### src/rtl/mpt_walk_arbiter.sv
// rtl/mpt_walk_arbiter.sv - round-robin arbiter sharing one MPT walker among NUM_REQ requesters
// Optional grant counters enabled by defining MPT_ARB_PERF_EN.
package mpt_pkg;
   localparam int XLEN = 64;

   typedef enum logic [1:0] {
      ACC_READ  = 2'b00,
      ACC_WRITE = 2'b01,
      ACC_EXEC  = 2'b10
   } mpt_access_e;

   typedef enum logic [2:0] {
      NO_ERROR        = 3'b000,
      ACCESS_DENIED   = 3'b001,
      NOT_VALID_ENTRY = 3'b010,
      RESERVED_BITS   = 3'b011,
      LEVEL_FAULT     = 3'b100
   } page_format_fault_e;
endpackage

module mpt_walk_arbiter #(
   parameter int NUM_REQ = 2,
   parameter int XLEN    = mpt_pkg::XLEN,
   parameter int CNT_W   = 32
) (
   input  logic                      clk_i,
   input  logic                      rst_i,
   input  logic                      flush_i,
   input  logic [NUM_REQ-1:0]        req_valid_i,
   output logic [NUM_REQ-1:0]        req_ready_o,
   input  logic [NUM_REQ*XLEN-1:0]   req_spa_i,
   input  logic [NUM_REQ*2-1:0]      req_access_i,
   output logic [NUM_REQ-1:0]        rsp_valid_o,
   output logic                      rsp_fault_o,
   output logic [2:0]                rsp_error_o,
   output logic                      ptw_req_valid_o,
   input  logic                      ptw_req_ready_i,
   output logic [XLEN-1:0]           ptw_spa_o,
   output logic [1:0]                ptw_access_o,
   input  logic                      ptw_rsp_valid_i,
   input  logic                      ptw_rsp_fault_i,
   input  logic [2:0]                ptw_rsp_error_i,
   output logic                      busy_o
`ifdef MPT_ARB_PERF_EN
   ,
   output logic [NUM_REQ*CNT_W-1:0]  grant_cnt_o
`endif
);
   localparam int IDX_W = $clog2(NUM_REQ);
   localparam logic [IDX_W:0]   NUM_REQ_W = (IDX_W+1)'(NUM_REQ);
   localparam logic [IDX_W-1:0] LAST_IDX  = IDX_W'(NUM_REQ - 1);

   localparam logic [1:0] ARB_IDLE  = 2'd0;
   localparam logic [1:0] ARB_ISSUE = 2'd1;
   localparam logic [1:0] ARB_WAIT  = 2'd2;
   localparam logic [1:0] ARB_DRAIN = 2'd3;

   if (NUM_REQ < 2 || CNT_W < 1) begin : g_param_check
      $error("mpt_walk_arbiter: NUM_REQ must be >= 2 and CNT_W >= 1");
   end

   logic [1:0]         state_q, state_d;
   logic [IDX_W-1:0]   rr_ptr_q, owner_q, winner;
   logic [IDX_W:0]     cand_sum;
   logic               found, accept, rsp_capture;
   logic [XLEN-1:0]    spa_q;
   logic [1:0]         access_q;
   logic [NUM_REQ-1:0] rsp_valid_q;
   logic               rsp_fault_q;
   logic [2:0]         rsp_error_q;

   // Scan requesters starting at rr_ptr, wrapping past the last index.
   always_comb begin
      found    = 1'b0;
      winner   = '0;
      cand_sum = '0;
      for (int k = 0; k < NUM_REQ; k++) begin
         cand_sum = {1'b0, rr_ptr_q} + (IDX_W+1)'(k);
         if (cand_sum >= NUM_REQ_W) cand_sum = cand_sum - NUM_REQ_W;
         if (!found && req_valid_i[cand_sum[IDX_W-1:0]]) begin
            found  = 1'b1;
            winner = cand_sum[IDX_W-1:0];
         end
      end
   end

   assign accept      = (state_q == ARB_IDLE) && found && !flush_i;
   assign rsp_capture = (state_q == ARB_WAIT) && ptw_rsp_valid_i && !flush_i;

   always_comb begin
      for (int i = 0; i < NUM_REQ; i++) begin
         req_ready_o[i] = accept && (winner == IDX_W'(i));
      end
   end

   always_comb begin
      state_d = state_q;
      case (state_q)
         ARB_IDLE:  if (accept) state_d = ARB_ISSUE;
         ARB_ISSUE: begin
            if (ptw_req_ready_i) state_d = flush_i ? ARB_DRAIN : ARB_WAIT;
            else if (flush_i)    state_d = ARB_IDLE;
         end
         // A flush coinciding with the response drops it and frees the walker at once.
         ARB_WAIT: begin
            if (ptw_rsp_valid_i) state_d = ARB_IDLE;
            else if (flush_i)    state_d = ARB_DRAIN;
         end
         ARB_DRAIN: if (ptw_rsp_valid_i) state_d = ARB_IDLE;
         default:   state_d = ARB_IDLE;
      endcase
   end

   always_ff @(posedge clk_i) begin
      if (rst_i) begin
         state_q     <= ARB_IDLE;
         rr_ptr_q    <= '0;
         owner_q     <= '0;
         spa_q       <= '0;
         access_q    <= '0;
         rsp_valid_q <= '0;
         rsp_fault_q <= 1'b0;
         rsp_error_q <= mpt_pkg::NO_ERROR;
      end else begin
         state_q     <= state_d;
         rsp_valid_q <= '0;
         if (accept) begin
            rr_ptr_q <= (winner == LAST_IDX) ? '0 : winner + IDX_W'(1);
            owner_q  <= winner;
            spa_q    <= req_spa_i[int'(winner)*XLEN +: XLEN];
            access_q <= req_access_i[int'(winner)*2 +: 2];
         end
         if (rsp_capture) begin
            rsp_valid_q[owner_q] <= 1'b1;
            rsp_fault_q          <= ptw_rsp_fault_i;
            rsp_error_q          <= ptw_rsp_fault_i ? ptw_rsp_error_i : mpt_pkg::NO_ERROR;
         end
      end
   end

   assign rsp_valid_o     = rsp_valid_q;
   assign rsp_fault_o     = rsp_fault_q;
   assign rsp_error_o     = rsp_error_q;
   assign ptw_req_valid_o = (state_q == ARB_ISSUE);
   assign ptw_spa_o       = spa_q;
   assign ptw_access_o    = access_q;
   assign busy_o          = (state_q != ARB_IDLE);

`ifdef MPT_ARB_PERF_EN
   logic [CNT_W-1:0] grant_cnt_q [NUM_REQ];

   // Saturating so a long run never wraps back to a misleadingly small count.
   always_ff @(posedge clk_i) begin
      if (rst_i) begin
         for (int i = 0; i < NUM_REQ; i++) grant_cnt_q[i] <= '0;
      end else if (accept && (grant_cnt_q[winner] != '1)) begin
         grant_cnt_q[winner] <= grant_cnt_q[winner] + CNT_W'(1);
      end
   end

   for (genvar g = 0; g < NUM_REQ; g++) begin : g_cnt_out
      assign grant_cnt_o[g*CNT_W +: CNT_W] = grant_cnt_q[g];
   end
`endif
endmodule
### config.mk
export PLATFORM = asap7
export DESIGN_NAME = mpt_walk_arbiter
export DESIGN_NICKNAME = d
export VERILOG_FILES = /design/src/rtl/mpt_walk_arbiter.sv
export SDC_FILE = /design/constraint.sdc
export NUM_CORES = 1
export LEC_CHECK = 0
export BUFFER_PORTS_ARGS = -buffer_cell BUFx4_ASAP7_75t_R
export CORE_MARGIN = 1
export CORE_UTILIZATION = 46
export CORNER = TC
export DETAILED_ROUTE_END_ITERATION = 10
export GPL_TIMING_DRIVEN = 0
export PLACE_DENSITY = 0.82
export SYNTH_ARGS = -nofsm -noshare
export SYNTH_HDL_FRONTEND = slang
export SYNTH_SLANG_ARGS = --single-unit
### constraint.sdc
# times in ps, capacitances in fF
create_clock -name clk_i -period 330 [get_ports clk_i]
set_input_delay 66 -clock clk_i [delete_from_list [all_inputs] [get_ports clk_i]]
set_output_delay 66 -clock clk_i [all_outputs]
set_load 1 [all_outputs]
==> flow_summary.ini, run 1 <==
[status]
status = complete, no violations

[min_path]
hold_class = in -> reg
holdPathStages = 2
hold_start = rst_i

[setup_path]
cp.arrival_ps = 252
path_common_cell = AND2x4
critical-path-max-stage-delay_ps = 78
r2r_start = state_q[1]
cp_cell_sequence = AND2x4 -> AND2x4 -> AND3x1 -> BUFx4
critPathLaunch = state_q[1]
cp-end-kind = primary output
crit_cells = 4
path_class = reg -> out
crit_required_ps = 264
path_buf_inv = 1
cpMaxStageDelayCell = DFFHQNx2
crit_fanout = 8
crit_family = simple AND/OR/NAND/NOR gates
reg2reg_depth = 5
start_kind = flop

[timing]
min_period_over_period = 0.964
rsz0062_at_grt = false
worstMarginPinSlew_ps = 44.9
hold_violations = 0
skew_ps = 6.28
fmax_mhz = 3140
drv_slew = 0
fin_crit_ps = 318
fin_tns_setup_ps = 0
setup_viol = 0
slew_headroom = 0.860

[logic_synthesis]
ys_async_sr_fraction = 0
synth_area_leader_cell = DFFHQNx1
ys.warnings.count = 1
synth_ff_type = DFFHQNx1
yosys-top-cells-area = DFFHQNx1 46%, AO221x2 14%, AND2x2 12%
yosysMostFrequentCell = INVx1
ys_seq_area_frac = 0.461
synthesis.nets = 493
synthTopCellsByCount = 79 x INVx1, 76 x DFFHQNx1, 66 x AND2x2
avgSynthCellArea_um2 = 0.137
synthesis.area_um2 = 48.1
synth_cells = 350
synth_top_area_frac = 0.461
synth_cell_types = 24
synth-seq-cells = 76

[clocking]
cts_tree = done
clk_latency_ps = 64
ctsLongestPathBuffers = 2
ctsHoldBuffers = 0
h-tree-depth = 3
clock-root-buffer = BUFx2
cts_inserted_buffers = 9
numClockSinks = 76
clk_pin_slew_ps = 36

[floorplanning]
num_rows = 37
die_h_um = 12.2
start_util = 0.474
dieArea_um2 = 150
pin_count = 219
core_um2 = 101
die_w_um = 12.2

[drt]
first_pass_iters = 4
drt_iter0_drc = 170
wl_m4_um = 247
wl_m2_um = 429
drtAntennaViolNets = 0
routed_via_density = 6.35
highest_layer = M5
finalWirelength_um = 1330
wl_m3_um = 532
post-route-drc-count = 0
dr_total_vias = 4186
wl_per_cell_um = 2.02

[power]
powerDensity_nw_per_um2 = 8590
leakage_nw = 78.8
worst_ir_drop_vdd_v = 0.00410

[finish]
instances_no_fill = 659
n_antenna_cell = 0
area_delta_synth_final_pct = 53.9
drive_above_1_share = 0.650
fill_cells = 528
final_nets = 723

[global_routing]
grt-ovfl-total = 0
grt_pass1_wl_um = 2050
track_usage = 0.107
grt_pass1_vias = 4307
grt_max_degree = 12

[placed_design]
dp_hpwl_um = 1100
io_buffer_count = 218
gp_congestion = 0.586
place_inst = 642

[flow_run]
maxCapViolations = 0
## cell families (layout without fill, tap and decap cells)
group           Yosys count  count (layout)  share of synthesized area
compound gates           81              81                      0.248
buf+inv                 102             337                      0.117
flops                    76              76                      0.461
simple gates             91              91                      0.174
## flip-flops by register name, indices dropped and copies added, names as in the netlist
signal	count
owner_q	1
ptw_access_o	2
ptw_spa_o	64
rr_ptr_q	1
rsp_error_o	3
rsp_fault_o	1
rsp_valid_o	2
state_q	2
## through the flow
step	total power, mW	utilization	setup WS (ps)	hold WS, ps	instance area, um2
2_1_floorplan	0.399	-	83.6	58.7	48.1
3_3_place_gp	0.492	0.715	51.5	61.4	72.5
3_5_place_dp	0.494	0.715	51.6	62.0	72.5
4_1_cts	0.640	0.729	2.60	15.0	73.9
5_1_grt	0.657	0.730	0.250	10.3	74.1
6_report	0.636	0.730	12.0	17.3	74.1
## cell usage in the layout, fill, tap and decap left out, types with 2 or more instances in the layout
master,Yosys,routed
BUFx4f,0,3
AND2x2,66,66
NAND2x1,3,3
AND2x4,2,2
INVx1,79,79
AND4x1,3,3
AND3x1,8,8
AO221x1,23,23
BUFx2,14,26
NOR2x1,6,6
OA21x2,6,6
BUFx6f,4,4
AO221x2,43,43
AO21x1,3,3
AOI211x1,2,2
OA211x2,2,2
DFFHQNx1,76,75
BUFx3,3,4
BUFx4,0,218
## path summary, 6_finish.rpt
kind / to / slack [ps]
min: rr_ptr_q / 17
max reg2reg: ptw_spa_o[45] / 65
max: req_ready_o[1] / 12
min reg2reg: rsp_valid_o[0] / 57
## layer usage
metal | vias to the layer above | global-route usage
M7 | - | 0
M6 | 0 | 0
M5 | 0 | 0.0641
M4 | 117 | 0.0756
M3 | 376 | 0.183
M2 | 2042 | 0.213
M1 | 1651 | -
## repair_timing
| item | CTS | global route |
|---|---|---|
| resized for setup | 0 | 1 |
| setup endpoints to repair | 0 | 2 |
| setup buffers | 0 | 1 |
## where the power goes
| group | leakage (nW) | total [mW] | internal, mW | switching [mW] |
|---|---|---|---|---|
| logic | 60.2 | 0.168 | 0.109 | 0.0586 |
| registers | 17.0 | 0.315 | 0.307 | 0.00803 |
| clock network | 1.53 | 0.154 | 0.0651 | 0.0887 |
| total | 78.8 | 0.636 | 0.481 | 0.155 |
## final cells by class
class / count / area (um2) / area share
buffer: 22 / 2.13 / 0.0287
clock buffer: 16 / 1.43 / 0.0193
inverter: 80 / 3.51 / 0.0475
multi-input combinational: 172 / 20.3 / 0.274
sequential: 76 / 22.2 / 0.299
tap: 74 / 2.16 / 0.0291
timing repair buffer: 219 / 22.3 / 0.302
Note: power is estimated with default switching activity, not from simulation.
==> run 2: changes to the inputs <==
Settings changed: CORE_ASPECT_RATIO set to 0.9, PLACE_DENSITY 0.82 to unset, PLACE_DENSITY_LB_ADDON set to 0.08, RECOVER_POWER set to 50.
==> run 2 against run 1 <==
Global-route usage is 0.27 points lower. Final cell count shrank 0.76%. Via count is 0.86% lower. Maximum frequency decreased by 0.37%. Clock-buffer cell count unchanged. Register-to-register slack gained 2 ps. Die area hardly changed. Hold slack improved by 5.1 ps. Setup slack got worse by 1.2 ps. Final area increased by 0.12%. Critical path depth stayed put. First-iteration DRC count is 4.7% higher. Largest power group unchanged.
==> flow_summary.ini, run 2 (synthesis results as in run 1) <==
[setup_path]
crit_fanout = 8
path_class = reg -> out
cp-end-kind = primary output
crit_required_ps = 264
start_kind = flop
cp.arrival_ps = 253

[drt]
wl_per_cell_um = 1.96
first_pass_iters = 4
post-route-drc-count = 0
routed_via_density = 6.35
drt_iter0_drc = 178
dr_total_vias = 4150
drtAntennaViolNets = 0
finalWirelength_um = 1280

[floorplanning]
start_util = 0.474
pin_count = 219
num_rows = 35
dieArea_um2 = 150
die_w_um = 12.8
die_h_um = 11.7
core_um2 = 102

[finish]
final_cell_mix = 227 x BUFx4, 79 x INVx1, 76 x DFFHQNx1, 66 x AND2x2, 43 x AO221x2
instances_no_fill = 654
final_common_cell = BUFx4
fill_cells = 544
largest_reg_flops = 64
n_antenna_cell = 0
area_delta_synth_final_pct = 54.1
drive_above_1_share = 0.647
final_nets = 722

[timing]
setup_ws_ps = 10.8
min_period_over_period = 0.967
setup_viol = 0
fin_tns_setup_ps = 0
slew_headroom = 0.802
fmax_mhz = 3130
fin_crit_ps = 319
rsz0062_at_grt = false
hold_violations = 0
worstMarginPinSlew_ps = 63.3
skew_ps = 2.34
drv_slew = 0

[clocking]
clk_latency_ps = 61
cts_tree = done
numClockSinks = 76
ctsLongestPathBuffers = 2
cts_inserted_buffers = 9
ctsHoldBuffers = 0
clk_pin_slew_ps = 22
cts_resized = 0
clock-root-buffer = BUFx4
h-tree-depth = 3
cts_setup_buffers = 0

[power]
leakage_nw = 79.1
powerDensity_nw_per_um2 = 8940
worst_ir_drop_vdd_v = 0.00524

[global_routing]
grt_max_degree = 12
grt_pass1_wl_um = 2000
gr-usage-m4 = 0.0637
groute.layer.m3.usage = 0.179
use_m2 = 0.208
grt_pass1_vias = 4188
track_usage = 0.104
grt-ovfl-total = 0
grt_busiest_layer = M2

[status]
status = complete, no violations

[placed_design]
dp_hpwl_um = 1040
place_inst = 638
place_ws_ps = 50.3
gp_congestion = 0.562
io_buffer_count = 218

[min_path]
hold_class = in -> reg

[flow_run]
maxCapViolations = 0
run 2: routing by layer:
layer	vias up	wire, um
M1	1649	-
M2	2007	433
M3	352	503
M4	142	188
M5	0	157
M6	0	0
M7	-	0
run 2: path summary, 6_finish.rpt:
check | cells after the start | slack [ps] | startpoint | end
worst max-delay path | 4 | 11 | state_q[1] | req_ready_o[1]
worst min-delay path | 2 | 22 | rst_i | owner_q
worst max register to register | 5 | 67 | state_q[1] | ptw_spa_o[4]
worst min register to register | 1 | 63 | owner_q | owner_q
run 2: worst max-delay path, stage by stage (launching register included):
cell      delay, ps
DFFHQNx1         79
AND2x4           32
AND2x4           23
AND3x1           30
BUFx4            27
run 2: report_power, final:
group	internal [mW]	switching, mW	total (mW)
Sequential	0.307	0.00814	0.316
Combinational	0.109	0.0574	0.166
Clock	0.0915	0.0895	0.181
run 2: stage by stage:
step / total power [mW] / hold WS (ps) / utilization / cell area [um2]
CTS: 0.667 / 20.3 / 0.730 / 74.1
global placement: 0.492 / 62.0 / 0.713 / 72.4
detailed placement: 0.494 / 61.5 / 0.713 / 72.4
floorplan: 0.399 / 58.7 / - / 48.1
finish: 0.663 / 22.4 / 0.730 / 74.1
global route: 0.682 / 19.9 / 0.730 / 74.1
run 2: layout make-up:
class,count,area [um2],area share
Sequential cell,76,22.2,0.299
Tap cell,70,2.04,0.0275
Multi-Input combinational cell,172,20.3,0.274
Timing Repair Buffer,218,22.2,0.300
Inverter,80,3.51,0.0474
Clock buffer,16,1.74,0.0234
Buffer,22,2.13,0.0287
